Note: the PDK is modified. The flow below ran on ASAP7 with modified .lib files, in which the cells' delays, pin capacitances and power were randomly rescaled. The results are therefore not those of the original ASAP7. The other PDK files (.lef, .gds, wire RC) are unchanged.

`config.mk`:
```
export PLATFORM = asap7
export DESIGN_NAME = note_glyph_renderer_flat
export DESIGN_NICKNAME = d
export VERILOG_FILES = /design/src/rtl/note_glyph_renderer_if.sv /design/src/rtl/note_glyph_renderer.sv /design/src/flat_wrapper.sv
export SDC_FILE = /design/constraint.sdc
export NUM_CORES = 1
export LEC_CHECK = 0
export ABC_AREA = 1
export BC_NLDM_LIB_FILES = /design/modified/asap7sc7p5t_AO_RVT_FF_nldm_211120.lib /design/modified/asap7sc7p5t_INVBUF_RVT_FF_nldm_220122.lib /design/modified/asap7sc7p5t_OA_RVT_FF_nldm_211120.lib /design/modified/asap7sc7p5t_SIMPLE_RVT_FF_nldm_211120.lib /design/modified/asap7sc7p5t_SEQ_RVT_FF_nldm_220123.lib
export BUFFER_PORTS_ARGS = -buffer_cell BUFx2_ASAP7_75t_R
export CORE_ASPECT_RATIO = 1.4
export CORE_MARGIN = 0.75
export CORE_UTILIZATION = 45
export CORNER = BC
export CTS_BUF_LIST = BUFx4_ASAP7_75t_R BUFx8_ASAP7_75t_R
export CTS_CLUSTER_SIZE = 16
export DETAILED_ROUTE_END_ITERATION = 8
export GPL_ROUTABILITY_DRIVEN = 0
export GPL_TIMING_DRIVEN = 0
export PLACE_DENSITY = 0.75
export SYNTH_ARGS = -nofsm -noshare
export SYNTH_HDL_FRONTEND = slang
export SYNTH_SLANG_ARGS = --single-unit
```
`constraint.sdc`:
```
# times in ps, capacitances in fF
create_clock -name clk -period 236 [get_ports clk]
set_clock_uncertainty 10 [all_clocks]
set_input_delay 47.2 -clock clk [delete_from_list [all_inputs] [get_ports clk]]
set_output_delay 47.2 -clock clk [all_outputs]
set_load 10 [all_outputs]
```
`src/rtl/note_glyph_renderer_if.sv`:
```
// note_glyph_renderer_if: row stream from the glyph renderer to the frame-buffer writer.
interface note_glyph_renderer_if;
    logic        row_valid;
    logic        row_ready;
    logic [23:0] row_data;
    logic [5:0]  row_addr;
    modport master(output row_valid, row_data, row_addr, input row_ready);
    modport slave(input row_valid, row_data, row_addr, output row_ready);
endinterface

```
`src/rtl/note_glyph_renderer.sv`:
```
// note_glyph_renderer: streams a 64x24 glyph region for one note/length code pair.
// Optional ledger line through the k=0 head is enabled by defining RENDER_LEDGER_EN.
module note_glyph_renderer #(
    parameter int HEAD_LSB = 10,
    parameter int STEM_COL = 14
) (
    input  logic                          clk,
    input  logic                          rst,
    input  logic                          start,
    input  logic [15:0]                   note_code,
    input  logic [15:0]                   length_code,
    note_glyph_renderer_if.master         rowBus,
    output logic                          busy,
    output logic                          done,
    output logic                          code_err
);
    typedef enum logic [1:0] {IDLE, EMIT, DONE} stateT;
    stateT       state, nextState;
    logic [5:0]  cnt;
    logic [2:0]  kReg, decK, gK;
    logic        shortReg, okReg, decShort, decOk, gShort, gOk, xfer, accept;
    logic [6:0]  gRow, base, off;
    logic [3:0]  head;
    logic [23:0] rowData, glyph;

    assign xfer = rowBus.row_valid && rowBus.row_ready;
    assign accept = (state == IDLE) && start;
    assign busy = state != IDLE;
    assign done = state == DONE;
    assign rowBus.row_valid = state == EMIT;
    assign rowBus.row_addr = cnt;
    assign rowBus.row_data = rowData;

    always_comb begin
        decShort = length_code == 16'h0001;
        decK = (note_code == 16'h0001) ? 3'd6 : note_code[2:0] - 3'd2;
        decOk = ((note_code[15:4] == 12'h000 && note_code[3:0] >= 4'hA) || note_code == 16'h0001)
                && (decShort || length_code == 16'h0010);
    end

    // The glyph for the next row to present: row 0 of the new codes at accept, else cnt+1.
    always_comb begin
        gRow = (state == IDLE) ? 7'd0 : {1'b0, cnt} + 7'd1;
        gK = (state == IDLE) ? decK : kReg;
        gShort = (state == IDLE) ? decShort : shortReg;
        gOk = (state == IDLE) ? decOk : okReg;
        base = {1'b0, gK, 3'b000};
        off = gRow - base;
        head = (off[2:0] == 3'd0 || off[2:0] == 3'd7) ? 4'b0110 : gShort ? 4'b1111 : 4'b1001;
        glyph = '0;
        if (gOk && off < 7'd8) glyph[HEAD_LSB +: 4] = head;
        if (gOk && gShort && off >= 7'd8 && off < 7'd16) glyph[STEM_COL] = 1'b1;
`ifdef RENDER_LEDGER_EN
        if (gOk && gK == 3'd0 && gRow == 7'd3) glyph[HEAD_LSB - 2 +: 8] = 8'hFF;
`endif
    end

    always_comb begin
        nextState = state;
        nextState = accept ? EMIT :
                    (state == EMIT && xfer && cnt == 6'd63) ? DONE :
                    (state == DONE) ? IDLE : state;
    end

    always_ff @(posedge clk or negedge rst)
        if (!rst) state <= IDLE;
        else state <= nextState;

    always_ff @(posedge clk or negedge rst) begin
        if (!rst) begin
            cnt <= '0;
            rowData <= '0;
            kReg <= '0;
            shortReg <= 1'b0;
            okReg <= 1'b0;
            code_err <= 1'b0;
        end else if (accept) begin
            cnt <= '0;
            rowData <= glyph;
            kReg <= decK;
            shortReg <= decShort;
            okReg <= decOk;
            code_err <= !decOk;
        end else if (xfer && cnt != 6'd63) begin
            cnt <= cnt + 6'd1;
            rowData <= glyph;
        end
    end
endmodule

```
`src/flat_wrapper.sv`:
```
// flat-port wrapper written by rule: the top's interface ports become plain ports
module note_glyph_renderer_flat 
#(
    parameter int HEAD_LSB = 10,
    parameter int STEM_COL = 14
)
  (clk, rst, start, note_code, length_code, busy, done, code_err, rowBus_row_valid, rowBus_row_data, rowBus_row_addr, rowBus_row_ready);
  note_glyph_renderer_if rowBus_i ();
  input  logic clk;
  input  logic rst;
  input  logic start;
  input  logic [15:0] note_code;
  input  logic [15:0] length_code;
  output logic busy;
  output logic done;
  output logic code_err;
  output wire logic [$bits(rowBus_i.row_valid)-1:0] rowBus_row_valid;
  output wire logic [$bits(rowBus_i.row_data)-1:0] rowBus_row_data;
  output wire logic [$bits(rowBus_i.row_addr)-1:0] rowBus_row_addr;
  input wire logic [$bits(rowBus_i.row_ready)-1:0] rowBus_row_ready;
  assign rowBus_row_valid = rowBus_i.row_valid;
  assign rowBus_row_data = rowBus_i.row_data;
  assign rowBus_row_addr = rowBus_i.row_addr;
  assign rowBus_i.row_ready = rowBus_row_ready;
  note_glyph_renderer #(.HEAD_LSB(HEAD_LSB), .STEM_COL(STEM_COL)) u_core (.clk(clk), .rst(rst), .start(start), .note_code(note_code), .length_code(length_code), .rowBus(rowBus_i), .busy(busy), .done(done), .code_err(code_err));
endmodule
```
`asap7_excerpts/config.mk`:
```
# Excerpt of asap7/config.mk
# The design's config.mk overrides what is set with ?=.
export DONT_USE_CELLS          = *x1p*_ASAP7* *xp*_ASAP7*
export DONT_USE_CELLS          += SDF* ICG*
export MIN_ROUTING_LAYER       ?= M2
export MIN_CLK_ROUTING_LAYER   ?= M4
export MAX_ROUTING_LAYER       ?= M7
```
`asap7_excerpts/tech.lef`:
```
# Excerpt of asap7/lef/asap7_tech_1x_201209.lef
LAYER M1
  TYPE ROUTING ;
  DIRECTION VERTICAL ;
  PITCH 0.036 ;
  WIDTH 0.018 ;
END M1
LAYER M2
  TYPE ROUTING ;
  DIRECTION HORIZONTAL ;
  WIDTH 0.018 ;
  PITCH 0.045 0.036 ;
END M2
LAYER M3
  TYPE ROUTING ;
  DIRECTION VERTICAL ;
  PITCH 0.036 ;
  WIDTH 0.018 ;
END M3
LAYER M4
  TYPE ROUTING ;
  DIRECTION HORIZONTAL ;
  PITCH 0.048 ;
  WIDTH 0.024 ;
END M4
LAYER M5
  TYPE ROUTING ;
  DIRECTION VERTICAL ;
  PITCH 0.048 ;
  WIDTH 0.024 ;
END M5
LAYER M6
  TYPE ROUTING ;
  DIRECTION HORIZONTAL ;
  PITCH 0.064 ;
  WIDTH 0.032 ;
END M6
LAYER M7
  TYPE ROUTING ;
  DIRECTION VERTICAL ;
  PITCH 0.064 ;
  WIDTH 0.032 ;
  TYPE ROUTING ;
  DIRECTION VERTICAL ;
END M7
# Excerpt of asap7/lef/asap7sc7p5t_28_R_1x_220121a.lef
SITE asap7sc7p5t
  CLASS CORE ;
  SIZE 0.054 BY 0.270 ;
END asap7sc7p5t
```
`asap7_excerpts/setRC.tcl`:
```
# Excerpt of asap7/setRC.tcl
# Resistance in kohm and capacitance in fF, per um of wire. Final timing uses extracted values instead.
set_layer_rc -layer M2 -resistance 4.62311E-02 -capacitance 1.84542E-01
set_layer_rc -layer M3 -resistance 3.63251E-02 -capacitance 1.53955E-01
set_layer_rc -layer M4 -resistance 2.03083E-02 -capacitance 1.89434E-01
set_layer_rc -layer M5 -resistance 1.93005E-02 -capacitance 1.71593E-01
set_layer_rc -layer M6 -resistance 1.18619E-02 -capacitance 1.76146E-01
set_layer_rc -layer M7 -resistance 1.25311E-02 -capacitance 1.47030E-01
set_wire_rc -signal -resistance 3.23151E-02 -capacitance 1.73323E-01
set_wire_rc -clock -resistance 5.13971E-02 -capacitance 1.44549E-01
```
`asap7_excerpts/modified/cells.lib`:
```
/* Modified .lib (not the original ASAP7 values) */
/* Excerpt of the modified library that the flow read. Cells: for some kinds of gate, the type with
   the most total area after synthesis (run 1). It also covers part of the worst setup path after
   synthesis (run 1). Some of that path's arcs have their delay table, with only the index points
   near the path's slews and loads. Of an arc's conditions, only those that set its delay on the
   path are kept. Further tables are examples, with their first few index points only. Units and
   nominal conditions, the same in each file, are given once. Everything else is left out. */
/* /design/modified/asap7sc7p5t_AO_RVT_FF_nldm_211120.lib (modified) */
library (asap7sc7p5t_AO_RVT_FF_nldm_211120) {
  delay_model : table_lookup;
  capacitive_load_unit (1,ff);
  leakage_power_unit : "1pW";
  time_unit : "1ps";
  voltage_unit : "1V";
  nom_voltage : 0.77;
  lu_table_template (delay_template_7x7_x1) {
    variable_1 : input_net_transition;
    variable_2 : total_output_net_capacitance;
  }
  cell (AO21x1_ASAP7_75t_R) {
    area : 0.08748;
    leakage_power () {
      value : 175.512;
    }
    pin (Y) {
      direction : output;
      function : "(A1 * A2) + (B)";
    }
    pin (A1) {
      direction : input;
      capacitance : 0.576607;
    }
    pin (A2) {
      direction : input;
      capacitance : 0.589781;
    }
    pin (B) {
      direction : input;
      capacitance : 0.590051;
    }
  }
  cell (AOI21x1_ASAP7_75t_R) {
    area : 0.11664;
    pin (Y) {
      direction : output;
      function : "(!A1 * !B) + (!A2 * !B)";
      timing () {
        related_pin : "B";
        timing_sense : negative_unate;
        timing_type : combinational;
        when : "(A1 * !A2)";
        cell_rise (delay_template_7x7_x1) {
          index_1 ("5, 10");
          index_2 ("0.72, 1.44, 2.88");
          values ( \
            "6.36237, 7.95504, 11.1124", \
            "7.59746, 9.20858, 12.3471" \
          );
        }
      }
    }
    pin (A1) {
      direction : input;
      capacitance : 1.153;
    }
    pin (A2) {
      direction : input;
      capacitance : 1.01349;
    }
    pin (B) {
      direction : input;
      capacitance : 1.15471;
    }
  }
}
/* /design/modified/asap7sc7p5t_INVBUF_RVT_FF_nldm_220122.lib (modified) */
library (asap7sc7p5t_INVBUF_RVT_FF_nldm_211120) {
  lu_table_template (delay_template_7x7_x1) {
    variable_1 : input_net_transition;
    variable_2 : total_output_net_capacitance;
  }
  cell (BUFx2_ASAP7_75t_R) {
    area : 0.0729;
    leakage_power () {
      value : 193.092;
    }
    pin (Y) {
      direction : output;
      function : "A";
      timing () {
        related_pin : "A";
        timing_sense : positive_unate;
        timing_type : combinational;
        cell_rise (delay_template_7x7_x1) {
          index_1 ("5, 10");
          index_2 ("1.44, 2.88");
          values ( \
            "10.1381, 11.9652", \
            "11.3563, 13.1787" \
          );
        }
      }
    }
    pin (A) {
      direction : input;
      capacitance : 0.600124;
    }
  }
  cell (INVx1_ASAP7_75t_R) {
    area : 0.04374;
    leakage_power () {
      value : 64.5801;
    }
    pin (Y) {
      direction : output;
      function : "!A";
      timing () {
        related_pin : "A";
        timing_sense : negative_unate;
        timing_type : combinational;
        cell_fall (delay_template_7x7_x1) {
          index_1 ("10, 20");
          index_2 ("1.44, 2.88");
          values ( \
            "4.04772, 5.79855", \
            "5.1817, 7.32304" \
          );
        }
      }
    }
    pin (A) {
      direction : input;
      capacitance : 0.629019;
    }
  }
}
/* /design/modified/asap7sc7p5t_OA_RVT_FF_nldm_211120.lib (modified) */
library (asap7sc7p5t_OA_RVT_FF_nldm_211120) {
  lu_table_template (delay_template_7x7_x1) {
    variable_1 : input_net_transition;
    variable_2 : total_output_net_capacitance;
  }
  cell (OAI21x1_ASAP7_75t_R) {
    area : 0.11664;
    leakage_power () {
      value : 191.391;
    }
    pin (Y) {
      direction : output;
      function : "(!A1 * !A2) + (!B)";
      timing () {
        related_pin : "A2";
        timing_sense : negative_unate;
        timing_type : combinational;
        cell_rise (delay_template_7x7_x1) {
          index_1 ("10, 20, 40");
          index_2 ("0.72, 1.44");
          values ( \
            "7.4774, 9.09627", \
            "9.02895, 10.8781", \
            "11.2792, 13.5373" \
          );
        }
      }
    }
    pin (A1) {
      direction : input;
      capacitance : 1.28878;
    }
    pin (A2) {
      direction : input;
      capacitance : 1.12208;
    }
    pin (B) {
      direction : input;
      capacitance : 1.43405;
    }
  }
}
/* /design/modified/asap7sc7p5t_SIMPLE_RVT_FF_nldm_211120.lib (modified) */
library (asap7sc7p5t_SIMPLE_RVT_FF_nldm_250407) {
  lu_table_template (delay_template_7x7) {
    variable_1 : input_net_transition;
    variable_2 : total_output_net_capacitance;
  }
  power_lut_template (power_template_7x7) {
    variable_1 : input_transition_time;
    variable_2 : total_output_net_capacitance;
  }
  cell (AND3x1_ASAP7_75t_R) {
    area : 0.08748;
    cell_leakage_power : 121.872;
    leakage_power () {
      value : 121.872;
    }
    pin (Y) {
      direction : output;
      function : "(A * B * C)";
      timing () {
        related_pin : "B";
        timing_sense : positive_unate;
        timing_type : combinational;
        cell_rise (delay_template_7x7) {
          index_1 ("20, 40, 80");
          index_2 ("0.72, 1.44, 2.88");
          values ( \
            "11.7476, 13.3144, 15.9918", \
            "13.3677, 14.9768, 17.7154", \
            "15.7395, 17.3806, 20.1437" \
          );
        }
      }
    }
    pin (A) {
      direction : input;
      capacitance : 0.633722;
    }
    pin (B) {
      direction : input;
      capacitance : 0.594074;
    }
    pin (C) {
      direction : input;
      capacitance : 0.626054;
    }
  }
  cell (FAx1_ASAP7_75t_R) {
    area : 0.20412;
    cell_leakage_power : 257.411;
    leakage_power () {
      value : 257.411;
    }
    pin (CON) {
      direction : output;
      function : "(!A * !B) + (!A * !CI) + (!B * !CI)";
    }
    pin (SN) {
      direction : output;
      function : "(A * B * !CI) + (A * !B * CI) + (!A * B * CI) + (!A * !B * !CI)";
      timing () {
        related_pin : "CON";
        timing_sense : negative_unate;
        timing_type : combinational_fall;
        when : "(A * B * !CI)";
        cell_fall (delay_template_7x7) {
          index_1 ("20, 40");
          index_2 ("0.72, 1.44");
          values ( \
            "7.47646, 9.50531", \
            "9.40338, 12.1273" \
          );
        }
      }
    }
    pin (A) {
      direction : input;
      capacitance : 2.6767;
    }
    pin (B) {
      direction : input;
      capacitance : 2.93699;
    }
    pin (CI) {
      direction : input;
      capacitance : 2.16319;
    }
  }
  cell (NAND2x1_ASAP7_75t_R) {
    area : 0.08748;
    cell_leakage_power : 138.013;
    leakage_power () {
      value : 138.013;
    }
    pin (Y) {
      direction : output;
      function : "(!A) + (!B)";
      internal_power () {
        related_pin : "B";
        rise_power (power_template_7x7) {
          index_1 ("5, 10");
          index_2 ("0.72, 1.44, 2.88");
          values ( \
            "0.238273, 0.260509, 0.280855", \
            "0.217319, 0.236611, 0.259051" \
          );
        }
      }
    }
    pin (A) {
      direction : input;
      capacitance : 1.23004;
    }
    pin (B) {
      direction : input;
      capacitance : 1.23183;
    }
  }
  cell (NAND3x1_ASAP7_75t_R) {
    area : 0.16038;
    pin (Y) {
      direction : output;
      function : "(!A) + (!B) + (!C)";
      timing () {
        related_pin : "C";
        timing_sense : negative_unate;
        timing_type : combinational;
        cell_fall (delay_template_7x7) {
          index_1 ("5, 10, 20");
          index_2 ("0.72, 1.44, 2.88");
          values ( \
            "4.56586, 5.54256, 7.45918", \
            "5.10278, 6.12708, 8.05842", \
            "5.75474, 6.86556, 8.94705" \
          );
        }
      }
    }
    pin (A) {
      direction : input;
      capacitance : 1.61958;
    }
    pin (B) {
      direction : input;
      capacitance : 1.57543;
    }
    pin (C) {
      direction : input;
      capacitance : 1.52009;
    }
  }
  cell (NOR2x1_ASAP7_75t_R) {
    area : 0.08748;
    cell_leakage_power : 62.8459;
    leakage_power () {
      value : 62.8459;
    }
    pin (Y) {
      direction : output;
      function : "(!A * !B)";
      timing () {
        related_pin : "B";
        timing_sense : negative_unate;
        timing_type : combinational;
        cell_fall (delay_template_7x7) {
          index_1 ("5, 10, 20");
          index_2 ("0.72, 1.44");
          values ( \
            "4.55403, 5.9945", \
            "5.60405, 7.16713", \
            "6.96013, 9.02694" \
          );
        }
      }
      internal_power () {
        related_pin : "B";
        rise_power (power_template_7x7) {
          index_1 ("5, 10");
          index_2 ("0.72, 1.44");
          values ( \
            "0.722643, 0.739344", \
            "0.704076, 0.717925" \
          );
        }
      }
    }
    pin (A) {
      direction : input;
      capacitance : 1.30733;
    }
    pin (B) {
      direction : input;
      capacitance : 1.32503;
    }
  }
  cell (OR4x1_ASAP7_75t_R) {
    area : 0.10206;
    cell_leakage_power : 167.311;
    leakage_power () {
      value : 167.311;
    }
    pin (Y) {
      direction : output;
      function : "(A) + (B) + (C) + (D)";
      timing () {
        related_pin : "A";
        timing_sense : positive_unate;
        timing_type : combinational;
        cell_rise (delay_template_7x7) {
          index_1 ("5, 10, 20");
          index_2 ("0.72, 1.44");
          values ( \
            "5.94077, 7.16738", \
            "6.7896, 8.01769", \
            "7.95969, 9.21226" \
          );
        }
      }
    }
    pin (A) {
      direction : input;
      capacitance : 0.643791;
    }
    pin (B) {
      direction : input;
      capacitance : 0.601372;
    }
    pin (C) {
      direction : input;
      capacitance : 0.600087;
    }
    pin (D) {
      direction : input;
      capacitance : 0.617834;
    }
  }
  cell (TIEHIx1_ASAP7_75t_R) {
    area : 0.04374;
    cell_leakage_power : 1.45294;
    leakage_power () {
      value : 1.45294;
    }
    pin (H) {
      direction : output;
      function : "1";
    }
  }
  cell (XNOR2x1_ASAP7_75t_R) {
    area : 0.17496;
    cell_leakage_power : 396.684;
    leakage_power () {
      value : 396.684;
    }
    pin (Y) {
      direction : output;
      function : "(A * B) + (!A * !B)";
    }
    pin (A) {
      direction : input;
      capacitance : 2.15196;
    }
    pin (B) {
      direction : input;
      capacitance : 2.17503;
    }
  }
  cell (XOR2x2_ASAP7_75t_R) {
    area : 0.16038;
    pin (Y) {
      direction : output;
      function : "(A * !B) + (!A * B)";
      timing () {
        related_pin : "A";
        timing_sense : non_unate;
        timing_type : combinational;
        cell_rise (delay_template_7x7) {
          index_1 ("10, 20");
          index_2 ("1.44, 2.88");
          values ( \
            "17.2236, 19.039", \
            "19.0127, 20.8297" \
          );
        }
      }
    }
    pin (A) {
      direction : input;
      capacitance : 1.27466;
    }
    pin (B) {
      direction : input;
      capacitance : 1.38463;
    }
  }
}
/* /design/modified/asap7sc7p5t_SEQ_RVT_FF_nldm_220123.lib (modified) */
library (asap7sc7p5t_SEQ_RVT_FF_nldm_220123) {
  lu_table_template (delay_template_7x7) {
    variable_1 : input_net_transition;
    variable_2 : total_output_net_capacitance;
  }
  power_lut_template (passive_power_template_7x1) {
    variable_1 : input_transition_time;
  }
  cell (DFFASRHQNx1_ASAP7_75t_R) {
    area : 0.37908;
    leakage_power () {
      value : 335.581;
    }
    pin (QN) {
      direction : output;
      function : "IQN";
      timing () {
        related_pin : "CLK";
        timing_sense : non_unate;
        timing_type : rising_edge;
        cell_fall (delay_template_7x7) {
          index_1 ("5, 10");
          index_2 ("1.44, 2.88, 5.76");
          values ( \
            "36.3966, 42.0809, 50.7509", \
            "37.7801, 43.465, 52.1324" \
          );
        }
      }
    }
    pin (CLK) {
      direction : input;
      capacitance : 0.472963;
      internal_power () {
        when : "(!D * !RESETN * !SETN * !QN)";
        rise_power (passive_power_template_7x1) {
          index_1 ("5, 10");
          values ( \
            "0.357915, 0.352736" \
          );
        }
      }
    }
    pin (D) {
      direction : input;
      capacitance : 0.586023;
    }
    pin (RESETN) {
      direction : input;
      capacitance : 0.754734;
    }
    pin (SETN) {
      direction : input;
      capacitance : 1.09459;
    }
    ff (IQN,IQNN) {
      clear : "!SETN";
      clocked_on : "CLK";
      next_state : "!D";
      preset : "!RESETN";
    }
  }
}
```
The following results are with the modified .lib, not the original.
* Word-level counts from Yosys, hierarchy flattened *
Cells that the tools add are included.

word-level totals
  bits in registers = 38
  input bits = 36
  output and inout port bits = 34
  logic and storage cells = 60

operators by class
  add/subtract/negate cells = 4
  order comparisons = 4
  equal/unequal tests = 8
  mux-type cells = 16
  reductions and logical operators = 21

operators with widths
  kind                   count
  $mux W24               2
  $eq A16 B1 Y1 const B  2
  $eq A16 B5 Y1 const B  1
  $logic_not A12 Y1      1
  $mux W6                2
  $logic_and A1 B1 Y1    11
  $mux W3                3
  $mux W4                2
  $add A6 B1 Y7 const B  1
  $ge A7 B4 Y1 const B   1
  $lt A7 B4 Y1 const B   1
  $lt A7 B5 Y1 const B   1
  $mux W7                1
  $sub A7 B6 Y7          1
  $add A6 B1 Y6 const B  1
  $eq A6 B6 Y1 const B   1
  $mux W2                3
  $ne A6 B6 Y1 const B   1
  $ge A4 B4 Y1 const B   1
  $reduce_bool A2 Y1     2
  $eq A3 B3 Y1 const B   1
  $logic_not A3 Y1       1
  $logic_or A1 B1 Y1     3
  $mux W1                3
  6 further kinds        6

* Longest topological paths before layout *
Gate-level depths: netlist (run 1).

  word-level depth = 11
  mapped depth = 13
  mapped depth without buffers = 13

* Worst setup path before layout (run 1) *
OpenSTA, ideal clock, no wires.

  path type = reg2reg
  start point = register u_core.cnt[1] (netlist: u_core.rowBus.row_addr[1])
  end point = register u_core.rowData[12] (netlist: u_core.rowBus.row_data[12])
  setup time = 13.4 ps
  data arrival time = 178.8 ps
  required time = 212.6 ps
  slack = 33.9 ps
  stages on the path, launching flop included = 13
  path buffers = 0
  period minus slack after synthesis = 202.1 ps
  cells stage by stage = DFFASRHQNx1 INVx1 AND3x1 XOR2x2 NOR2x1 AOI21x1 INVx1 FAx1 INVx1 NAND2x1 AOI21x1 NAND3x1 OAI21x1

between the ends
  word-level cells in the longest chain between the ends = 9
  elaborated cells on any way between the ends = 15
  classes of those cells = add/sub: 2; order compare: 1; eq/ne: 2; mux: 5; reduce/logical: 5

RTL lines
  what                                                   line                       text
  start: declaration                                     note_glyph_renderer.sv:19  logic [5:0] cnt;
  start signal: assignment                               note_glyph_renderer.sv:85  cnt <= cnt + 6'd1;
  branches (longest 9 deep; another with $add A6 B1 Y7)  -
  end signal: assignment                                 note_glyph_renderer.sv:79  rowData <= glyph;
  end signal: assignment                                 note_glyph_renderer.sv:86  rowData <= glyph;
  end: declaration                                       note_glyph_renderer.sv:24  logic [23:0] rowData, glyph;

Parallel ways; which one is timed is not known. The select of a mux whose other input is x is not followed.
A chain may end at the register's enable or synchronous reset.

* Worst setup path in the final report (run 1) *
  start point = register u_core.cnt[1] (netlist: u_core.rowBus.row_addr[1])
  end point = register u_core.rowData[13] (netlist: u_core.rowBus.row_data[13])

Same word-level chain as after synthesis.

* Use of the excerpt's cells after synthesis (run 1) *
cells by type
  library cell      count  total area (µm²)
  DFFASRHQNx1       17     6.444
  NAND2x1           21     1.837
  NOR2x1            19     1.662
  BUFx2             22     1.604
  INVx1             32     1.400
  AND3x1            13     1.137
  AO21x1            13     1.137
  OAI21x1           9      1.050
  NAND3x1           5      0.802
  AOI21x1           5      0.583
  XNOR2x1           2      0.350
  XOR2x2            2      0.321
  OR4x1             3      0.306
  FAx1              1      0.204
  TIEHIx1           1      0.044
  other types (15)  34     3.660
  all cells         199    22.541

* Cell delays on the worst setup path before layout (run 1) *
OpenSTA, ideal clock, no wires.

launch
  path type = reg2reg
  launch clock arrival = 0.0 ps

arc by arc
  library cell  pins       edge in and out  slew at the input (ps)  load (fF)  arc delay (ps)  output arrival (ps)
  DFFASRHQNx1   CLK to QN  rise to fall     0.0                     3.79       43.4            43.4
  INVx1         A to Y     fall to rise     28.0                    13.05      23.3            66.7
  AND3x1        B to Y     rise to rise     40.8                    2.07       16.2            82.9
  XOR2x2        A to Y     rise to rise     10.5                    2.47       18.6            101.5
  NOR2x1        B to Y     rise to fall     8.6                     1.15       6.2             107.7
  AOI21x1       B to Y     fall to rise     8.4                     1.86       9.7             117.5
  INVx1         A to Y     rise to fall     13.9                    2.72       6.2             123.6
  FAx1          CI to CON  fall to rise     8.3                     2.09       14.8            138.4
  FAx1          CON to SN  rise to fall     26.8                    0.63       7.8             146.3
  INVx1         A to Y     fall to rise     13.4                    1.23       4.6             150.9
  NAND2x1       A to Y     rise to fall     5.7                     1.15       4.5             155.4
  AOI21x1       B to Y     fall to rise     6.7                     1.52       8.6             163.9
  NAND3x1       C to Y     rise to fall     12.1                    2.24       7.4             171.3
  OAI21x1       A2 to Y    fall to rise     11.8                    0.59       7.4             178.8

end of the path
  data arrival time = 178.8 ps
  required time = 212.6 ps
  slack = 33.9 ps

The following results are with the modified .lib, not the original.
==> qor.csv, run 1 <==
stage,metric,value,unit
setup_path,worstPathCellList,INVx1 -> AND3x1 -> XOR2x2 -> NOR2x1 -> AOI21x1 -> INVx1 -> FAx1 -> INVx1 -> NAND2x1 -> AOI21x1 -> NAND3x1 -> OAI21x1,
setup_path,crit_path_max_incr_delay,48,ps
die,die_h,9.873,µm
placed_design,hpwl,359.8,µm
clocking,cts_resized,0,
route,drtPass1Iterations,2,
route,post_drt_wl_per_cell,1.176,µm
clocking,cts_tree,built,
finish,fin_nets,325,
finish,diodes,0,
timing,worstMarginPinSlew,43.58,ps
timing,tns,0,ps
timing,slew_violations,0,
route,drt-vias-per-instance,5.046,
route,drt-initial-drc-count,58,
finish,final_cells,347,
route,ant_nets,0,
placed_design,port_buffers,50,
yosys,ys_warn_count,1,
timing,rsz0062_at_grt,no,
die,core-area,48.11,µm²
setup_path,crit_top_cell,INVx1,
yosys,synth.avg_cell_area,0.1133,µm²
pwr,vdd_drop_max,5622,µV
finish,mostFrequentLayoutCells,"72 x BUFx2, 32 x INVx1, 21 x NAND2x1, 19 x NOR2x1, 19 x TIELOx1",
die,die_w,7.481,µm
global_route,overflow,0,
die,io_pins,70,
pwr,total_power,0.0007604,W
yosys,synth_largest_area_cell,DFFASRHQNx1,
timing,period_minus_slack,201.3,ps
clocking,hold_buffers,0,
die,start_util,0.4685,
pwr,p_per_area,25530,nW/µm²
global_route,grt_pass1_wl,694,µm
yosys,synthArstFlopShare,1.000,
setup_path,arrival,209,ps
clocking,htreeDepth,1,
yosys,ys_seq_elements,17,
timing,finalSetupViolCount,0,
setup_path,worstSetupPathType,reg -> reg,
yosys,synth_seq_area_share,0.2859,
finish,n_fill_cell,289,
hold_path,hp-class,in -> async,
yosys,syn_inst,199,
placed_design,dpl-instance-area,29.42,µm²
route,routed_wl,408,µm
route,vias,1751,
global_route,grt_pass1_vias,1790,
timing,timing.final.crit_share,0.8530,
finish,synthToLayoutAreaGrowth,32.15,%
timing,slew_headroom,0.8638,
yosys,yosysUniqueCellTypes,30,
global_route,track_usage,0.07164,
setup_path,crit_path_end_kind,flip-flop,
die,dieArea,73.86,µm²
setup_path,cp_slowest_cell,DFFASRHQNx1,
finish,postLayoutCoreUtil,0.6191,
setup_path,crit_fanout,4,
setup_path,cp-start-kind,flip-flop,
die,row_count,30,
global_route,grt_max_degree,18,
placed_design,place_inst,343,
outcome,status,"complete, no violations",
finish,final_common_cell,BUFx2,
clocking,cts_setup_buffers,0,
clocking,numCtsBuffers,3,
yosys,ys.flop_type,DFFASRHQNx1,
finish,drive_gt1_frac,0.3589,
clocking,clock_tree.buffer_depth,2,
yosys,synthTopCellsByArea,"DFFASRHQNx1 29%, NAND2x1 8.2%, NOR2x1 7.4%, BUFx2 7.1%, INVx1 6.2%",
yosys,yosysTopAreaCellShare,0.2859,
clocking,clock_sinks,17,
clocking,clock-root-buffer,BUFx4,
yosys,syn_area,22.54,µm²
timing,hold_viol,0,
finish,postLayoutCellArea,29.79,µm²
run,maxCapViolCount,0,
setup_path,critPathRequiredTime,243,ps
clocking,cts.clk_slew.worst_paths,12,ps
clocking,clk_latency,30,ps
pwr,p_leak,34.49,nW
route,drc_errors,0,
timing,fmax,4.967,GHz
## power by group
group          switching [W]  internal (W)  total (W)  leakage [nW]
Combinational       0.000334      0.000190   0.000523          30.6
Sequential         0.0000295      0.000143   0.000173          3.35
Clock              0.0000347     0.0000294  0.0000642         0.571
Total               0.000398      0.000362   0.000760          34.5
## cell type report
class | instances | area, µm² | area share
clock inverters | 1 | 0.05832 | 0.001958
flip-flops and latches | 17 | 6.444 | 0.2163
repair buffers | 50 | 3.645 | 0.1224
tie cells | 36 | 1.575 | 0.05286
well taps | 60 | 1.750 | 0.05874
clock buffers | 3 | 0.3062 | 0.01028
inverters | 34 | 1.531 | 0.05140
plain buffers | 24 | 1.895 | 0.06363
multi-input cells | 122 | 12.58 | 0.4224
## routing by layer
metal / track usage / up-vias / routed length, µm
M5: 0.03048 / 0 / 21
M4: 0.02665 / 31 / 37
M6: 0 / 0 / 0
M2: 0.1315 / 874 / 138
M3: 0.1588 / 97 / 210
M1: - / 749 / -
M7: 0 / - / 0
## metrics by stage
step,hold WS [ps],setup slack [ps]
finish,10.37,34.69
global route,10.14,26.94
CTS,10.98,34.64
detailed placement,26.78,37.62
global placement,26.36,40.31
floorplan,21.99,33.88
## critical path: cells and delay by family, from the launching register on
| family | cells | cell delay [ps] |
|---|---|---|
| AO/OA/AOI/OAI | 3 | 27 |
| flip-flops | 1 | 48 |
| buffers and inverters | 3 | 23 |
| adder cells (fa/ha/maj) | 1 | 25 |
| AND/OR/NAND/NOR | 4 | 34 |
| XOR/XNOR | 1 | 19 |
## logic make-up (layout without fill, tap and decap cells)
| group | after synthesis | in the layout | share of synthesized area |
|---|---|---|---|
| AOI/OAI and AO/OA | 34 | 34 | 0.1611 |
| xor gates and xnor gates | 5 | 5 | 0.03687 |
| adders and majority gates | 2 | 2 | 0.01488 |
| buffers and inverters | 58 | 112 | 0.1520 |
| DFF | 17 | 17 | 0.2859 |
| other | 2 | 36 | 0.003881 |
| and+or+nand+nor | 81 | 81 | 0.3454 |
## sequential cells by signal (all words and copies together) (netlist names)
signal / cells
u_core.code_err: 1
u_core.kReg: 3
u_core.state: 2
u_core.shortReg: 1
u_core.rowBus.row_addr: 6
u_core.rowBus.row_data: 3
u_core.okReg: 1
## final timing paths
check,slack [ps],cells after the start,startpoint,endpoint
max,35,12,u_core.rowBus.row_addr[1],u_core.rowBus.row_data[13]
min,10,1,rst,u_core.rowBus.row_data[12]
max reg2reg,35,12,u_core.rowBus.row_addr[1],u_core.rowBus.row_data[13]
min reg2reg,27,3,u_core.rowBus.row_data[14],u_core.rowBus.row_data[14]
max in group asynchronous,197,1,rst,u_core.state[1]
min in group clk,19,2,rowBus_row_ready,u_core.rowBus.row_addr[4]
## synth_stat cells, drive strengths merged (3+ instances only)
cell       instances
DFFASRHQN         17
OAI21              9
AOI21              5
AND5               3
NAND2             24
NOR2              19
AND3              13
BUF               24
INV               34
AND2              10
AO21              13
NAND3              5
OR4                3
OA21               3
XNOR2              3
Power figures use the tool's default switching activity.
==> run 2: changes to the inputs <==
- ABC_AREA: 1 -> not set
- PLACE_DENSITY: 0.75 -> 0.76
The following results are with the modified .lib, not the original.
==> run 2 against run 1 <==
- non-clock buffer count grew 4
- critical path depth fell by 3
- critical path type unchanged
- synthesized cell count is 15% lower
- clock power increased by 8.6%
- critical endpoint unchanged
- highest routed layer unchanged
- register-to-register slack improved by 3 ps
- global-route usage increased by 0.30 points
==> qor.csv, run 2 <==
stage,metric,value,unit
pwr,total_power,0.0008770,W
setup_path,critPathLaunch,u_core.state[0],
route,drt-initial-drc-count,37,
global_route,grt_pass1_vias,1688,
finish,largest_reg_flops,6,
yosys,ys_warn_count,1,
route,vias,1660,
setup_path,rr_startpoint,u_core.state[0],
timing,tns,0,ps
global_route,grt_pass1_wl,646,µm
route,drt-vias-per-instance,5.287,
setup_path,cp_slowest_cell,DFFASRHQNx1,
yosys,ys_seq_elements,17,
timing,hold_viol,0,
global_route,track_usage,0.07461,
timing,slew_violations,0,
clocking,clock_sinks,17,
clocking,hold_buffers,0,
finish,drive_gt1_frac,0.4375,
setup_path,crit_path_end_kind,flip-flop,
clocking,htreeDepth,1,
die,die_w,7.173,µm
die,io_pins,70,
yosys,synth.avg_cell_area,0.1200,µm²
timing,fmax,5.053,GHz
yosys,synthArstFlopShare,1.000,
setup_path,worstSetupEndpoint,u_core.rowBus.row_data[13],
clocking,cts_tree,built,
finish,multi_input_comb_area,10.51,µm²
pwr,p_seq_frac,0.220,
yosys,synth_largest_area_cell,DFFASRHQNx1,
global_route,overflow,0,
die,row_count,29,
setup_path,rrSetupSlack,38,ps
route,routed-wl-m4,29,µm
yosys,syn_area,20.28,µm²
timing,rsz0062_at_grt,no,
yosys,yosysMostFrequentCell,BUFx2,
timing,worstMarginPinSlew,41.87,ps
pwr,vdd_drop_max,13150,µV
clocking,cts_setup_buffers,0,
setup_path,crit_path_max_incr_delay,49,ps
pwr,switching_share,0.4603,
timing,timing.final.crit_share,0.8386,
global_route,grt_max_degree,18,
route,top_layer,M5,
finish,synthToLayoutAreaGrowth,35.30,%
clocking,cts_resized,0,
clocking,clock-root-buffer,BUFx4,
yosys,ys.flop_type,DFFASRHQNx1,
route,wl_m3,205,µm
die,start_util,0.4612,
pwr,power_frac_comb,0.700,
setup_path,arrival,205,ps
yosys,synth_seq_area_share,0.3178,
route,drtPass1Iterations,4,
route,drc_errors,0,
clocking,clock_tree.buffer_depth,2,
setup_path,r2r_cells,9,
setup_path,worstSetupPathType,reg -> reg,
run,maxCapViolCount,0,
finish,seq_area,6.444,µm²
setup_path,crit_fanout,10,
placed_design,port_buffers,49,
route,drt-m2-wl,122,µm
route,routed_wl,399,µm
pwr,intPower,0.0004733,W
pwr,p_per_area,31960,nW/µm²
finish,final_common_cell,BUFx2,
setup_path,critPathRequiredTime,243,ps
finish,postLayoutCoreUtil,0.6240,
pwr,power_switching,0.0004037,W
yosys,yosysUniqueCellTypes,30,
setup_path,cp-start-kind,flip-flop,
timing,period_minus_slack,197.9,ps
pwr,p_leak,32.23,nW
finish,n_fill_cell,280,
timing,slew_headroom,0.8692,
route,ant_nets,0,
route,post_drt_wl_per_cell,1.271,µm
setup_path,regToRegEndpoint,u_core.rowBus.row_data[13],
finish,mostFrequentLayoutCells,"76 x BUFx2, 21 x INVx1, 19 x TIELOx1, 17 x DFFASRHQNx1, 17 x TIEHIx1",
clocking,cts.clk_slew.worst_paths,12,ps
yosys,syn_inst,169,
setup_path,worstPathCellList,AND2x2 -> BUFx2 -> NAND2x1 -> OA21x2 -> FAx1 -> OR3x1 -> AO22x1 -> AOI21x1 -> AO32x1,
pwr,p_clk_frac,0.079,
hold_path,hp-class,in -> async,
outcome,status,"complete, no violations",
yosys,yosysTopAreaCellShare,0.3178,
timing,finalSetupViolCount,0,
clocking,numCtsBuffers,3,
die,dieArea,67.73,µm²
yosys,synth_common_cells,"27 x BUFx2, 21 x INVx1, 17 x DFFASRHQNx1",
clocking,clk_latency,29,ps
yosys,synthTopCellsByArea,"DFFASRHQNx1 32%, BUFx2 9.7%, OR4x1 8.1%, XNOR2x2 4.7%, INVx1 4.5%",
finish,fin_nets,294,
placed_design,hpwl,344.3,µm
die,core-area,43.97,µm²
finish,diodes,0,
die,die_h,9.442,µm
run 2: cell types whose count changed after synthesis, moves of 5 or more:
cell     before  now
AND3x1       13    6
NOR2x1       19    8
OAI21x1       9    4
INVx1        32   21
XNOR2x2       1    6
BUFx2        22   27
OR3x1         0    7
NAND3x1       5    0
AO21x1       13    5
NAND2x1      21    9
OR4x1         3   16
run 2: worst max-delay path, delay by kind of cell, from the launching register on:
kind,cells,cell delay (ps)
compound gates,4,58
flops,1,49
simple gates,3,35
buf+inv,1,19
fa+ha+maj,1,13
run 2: kinds of logic (layout without fill, tap and decap cells):
group                    count (synthesis)  in the layout  share of synthesized area
adder cells (fa/ha/maj)                  2              2                    0.01653
other                                    2             36                   0.004313
AO/OA/AOI/OAI                           29             29                     0.1603
AND/OR/NAND/NOR                         59             59                     0.2689
flip-flops                              17             17                     0.3178
buffers and inverters                   51            104                     0.1596
XOR/XNOR                                 9              9                    0.07261
run 2: per-stage QoR:
stage               hold WS (ps)  setup slack, ps  cell area (µm²)  std cells
CTS                        11.03            38.81            27.44        314
floorplan                  21.99            42.08            21.77        203
detailed placement         24.12            34.64            27.03        310
global placement           23.74            34.34            27.03        310
global route               10.87            32.47            27.44        314
finish                     10.03            38.09            27.44        314
run 2: cell type report:
cell class,count,share of cell area
Multi-Input combinational cell,99,0.3831
Buffer,29,0.08236
Sequential cell,17,0.2349
Tie cell,36,0.05739
Tap cell,58,0.06164
Timing Repair Buffer,49,0.1302
Clock buffer,4,0.01488
Inverter,22,0.03560
run 2: worst min-delay path by stage:
stage | endpoint | slack (ps) | start
finish | u_core.rowBus.row_addr[1] | 10 | rst
global route | u_core.rowBus.row_data[12] | 11 | rst
CTS | u_core.rowBus.row_addr[1] | 11 | rst
detailed placement | u_core.code_err | 24 | u_core.code_err
global placement | u_core.code_err | 24 | u_core.code_err
floorplan | u_core.code_err | 22 | rst
run 2: routing by layer:
metal  global-route usage  up-vias
M6                      0        0
M2                 0.1250      839
M4                0.02267       47
M1                      -      683
M5                0.05313        0
M7                      0        -
M3                 0.1625       91
run 2: power groups by stage:
stage / Clock [W] / Sequential [W] / Combinational [W]
after floorplan: 0 / 0.000191 / 0.000548
after global placement: 0 / 0.000195 / 0.000612
after detailed placement: 0 / 0.000196 / 0.000615
after CTS: 0.0000702 / 0.000194 / 0.000616
after global routing: 0.0000730 / 0.000196 / 0.000637
final: 0.0000697 / 0.000193 / 0.000614
==> run 3: changes to the inputs <==
- ABC_AREA: not set -> 1
- PLACE_DENSITY: 0.76 -> 0.78
- clock period: 236 -> 167 ps (I/O delays scaled with it)
The following results are with the modified .lib, not the original.
==> run 3 against run 2 <==
- the flow now finishes with violations (negative setup slack)
- wire length increased by 9.3%
- power increased by 35%
- final cell count increased by 14%
- core utilization increased by 2.1 points
- highest routed layer unchanged
- worst setup slack got worse by 58 ps
- maximum frequency increased by 5.9%
- via count increased by 10%
- register-to-register slack got worse by 58 ps
==> qor.csv, run 3 (synthesis gave the netlist of run 1 again) <==
stage,metric,value,unit
placed_design,place_inst,343,
pwr,power_switching,0.0005899,W
timing,slew_violations,0,
clocking,clock-root-buffer,BUFx4,
pwr,switching_share,0.4998,
timing,finalSetupViolCount,4,
finish,diodes,0,
setup_path,critPathTopFamily,flip-flops,
global_route,grt_max_degree,18,
hold_path,hold_depth,2,
die,io_pins,70,
global_route,grt_pass1_wl,752,µm
setup_path,crit_path_end_kind,flip-flop,
run,maxCapViolCount,0,
pwr,p_leak,36.67,nW
die,row_count,30,
setup_path,arrival,195,ps
route,drc_errors,0,
die,dieArea,73.86,µm²
hold_path,hp-class,in -> reg,
setup_path,worstPathCellList,BUFx3 -> INVx3 -> AND3x4 -> XOR2x2 -> NOR2x1 -> AOI21x1 -> INVx1 -> FAx1 -> INVx1 -> NAND2x1 -> AOI21x1 -> NAND3x1 -> OAI21x1,
timing,fmax,5.349,GHz
finish,final_common_cell,BUFx2,
setup_path,cp_slowest_cell,DFFASRHQNx1,
clocking,htreeDepth,1,
clocking,cts_tree,built,
route,post_drt_wl_per_cell,1.214,µm
global_route,grt_pass1_vias,1956,
pwr,p_clk_frac,0.084,
clocking,clock_tree.buffer_depth,2,
route,routed_wl,436,µm
clocking,clock_sinks,17,
pwr,p_per_area,38020,nW/µm²
pwr,power_frac_comb,0.718,
pwr,vdd_drop_max,9332,µV
die,die_w,7.481,µm
timing,period_minus_slack,186.9,ps
route,vias,1832,
placed_design,hpwl,373.9,µm
finish,mostFrequentLayoutCells,"73 x BUFx2, 29 x INVx1, 21 x NAND2x1, 19 x NOR2x1, 19 x TIELOx1",
route,drt-vias-per-instance,5.103,
setup_path,critPathRequiredTime,175,ps
timing,slew_headroom,0.8627,
placed_design,port_buffers,50,
setup_path,cp.depth,13,
setup_path,cp_num_buf_inv,4,
timing,worstMarginPinSlew,43.94,ps
setup_path,r2r_cells,13,
outcome,violations,negative setup slack,
finish,final_cells,359,
outcome,status,"complete, but fails checks",
pwr,intPower,0.0005903,W
clocking,numCtsBuffers,3,
global_route,track_usage,0.07655,
setup_path,cp-start-kind,flip-flop,
setup_path,crit_fanout,3,
finish,synthToLayoutAreaGrowth,37.71,%
clocking,clk_latency,30,ps
clocking,cts.clk_slew.worst_paths,12,ps
finish,drive_gt1_frac,0.3980,
route,drt-initial-drc-count,26,
finish,fin_nets,337,
timing,timing.final.crit_share,1.119,
setup_path,worstSetupPathType,reg -> reg,
route,drtPass1Iterations,4,
timing,hold_viol,0,
pwr,p_seq_frac,0.197,
die,die_h,9.873,µm
die,core-area,48.11,µm²
finish,postLayoutCoreUtil,0.6452,
global_route,overflow,0,
route,ant_nets,0,
die,start_util,0.4685,
timing,worst_slack,-19.95,ps
timing,rsz0062_at_grt,yes,
finish,largest_reg_flops,6,
setup_path,crit_path_max_incr_delay,35,ps
timing,tns,-50.45,ps
## run 3: cell types whose count changed in the layout (fill, tap and decap cells not counted), moves of 6 or more
cell / before / now
AND3x1: 6 / 12
AO21x1: 5 / 13
BUFx3: 0 / 11
INVx1: 21 / 29
NAND2x1: 9 / 21
NOR2x1: 8 / 19
OR3x1: 7 / 0
OR4x1: 16 / 3
## run 3: final timing paths
kind                                       startpoint                         end  slack (ps)
max                         u_core.rowBus.row_addr[1]  u_core.rowBus.row_data[13]         -20
min                                  rowBus_row_ready   u_core.rowBus.row_addr[4]           5
max reg2reg                 u_core.rowBus.row_addr[1]  u_core.rowBus.row_data[13]         -20
min reg2reg                u_core.rowBus.row_data[12]  u_core.rowBus.row_data[12]          28
max in group asynchronous                         rst             u_core.state[1]         132
min in group asynchronous                         rst  u_core.rowBus.row_data[14]           5
## run 3: through the flow
stage	power [W]	cell area, µm²	hold slack, ps	setup WS (ps)
after global placement	0.0009952	29.58	26.50	-26.14
after global routing	0.001221	31.04	4.147	-24.91
after detailed placement	0.001001	29.58	27.54	-28.09
final	0.001180	31.04	4.931	-19.95
after floorplan	0.0009066	24.19	8.187	-26.40
after CTS	0.001154	30.78	4.606	-19.98
## run 3: metal layers
| layer | up-vias | global-route usage | wire [µm] |
|---|---|---|---|
| M2 | 928 | 0.1315 | 141 |
| M3 | 98 | 0.1794 | 239 |
| M4 | 33 | 0.03054 | 34 |
| M1 | 773 | - | - |
| M7 | - | 0 | 0 |
| M6 | 0 | 0 | 0 |
| M5 | 0 | 0.02755 | 20 |
## run 3: final cells by class
| class | instances | area (µm²) |
|---|---|---|
| Fill cell | 297 | 17.07 |
| Tie cell | 36 | 1.575 |
| Clock buffer | 4 | 0.4082 |
| Buffer | 24 | 1.895 |
| Inverter | 34 | 1.589 |
| Multi-Input combinational cell | 122 | 12.70 |
| Tap cell | 60 | 1.750 |
| Timing Repair Buffer | 62 | 4.680 |
| Sequential cell | 17 | 6.444 |
## run 3: power groups by stage
stage | clock network, W | registers [W] | logic (W)
floorplan | 0 | 0.000246 | 0.000661
global placement | 0 | 0.000251 | 0.000745
detailed placement | 0 | 0.000252 | 0.000750
CTS | 0.000102 | 0.000233 | 0.000820
global route | 0.000105 | 0.000236 | 0.000880
finish | 0.0000994 | 0.000233 | 0.000848
## run 3: what timing repair did
item,CTS,global route
hold endpoints to repair,17,0
setup buffers,8,3
hold buffers,1,0
pin swaps,7,4
resized for setup,1,0
gates cloned,0,0
setup endpoints to repair,4,4
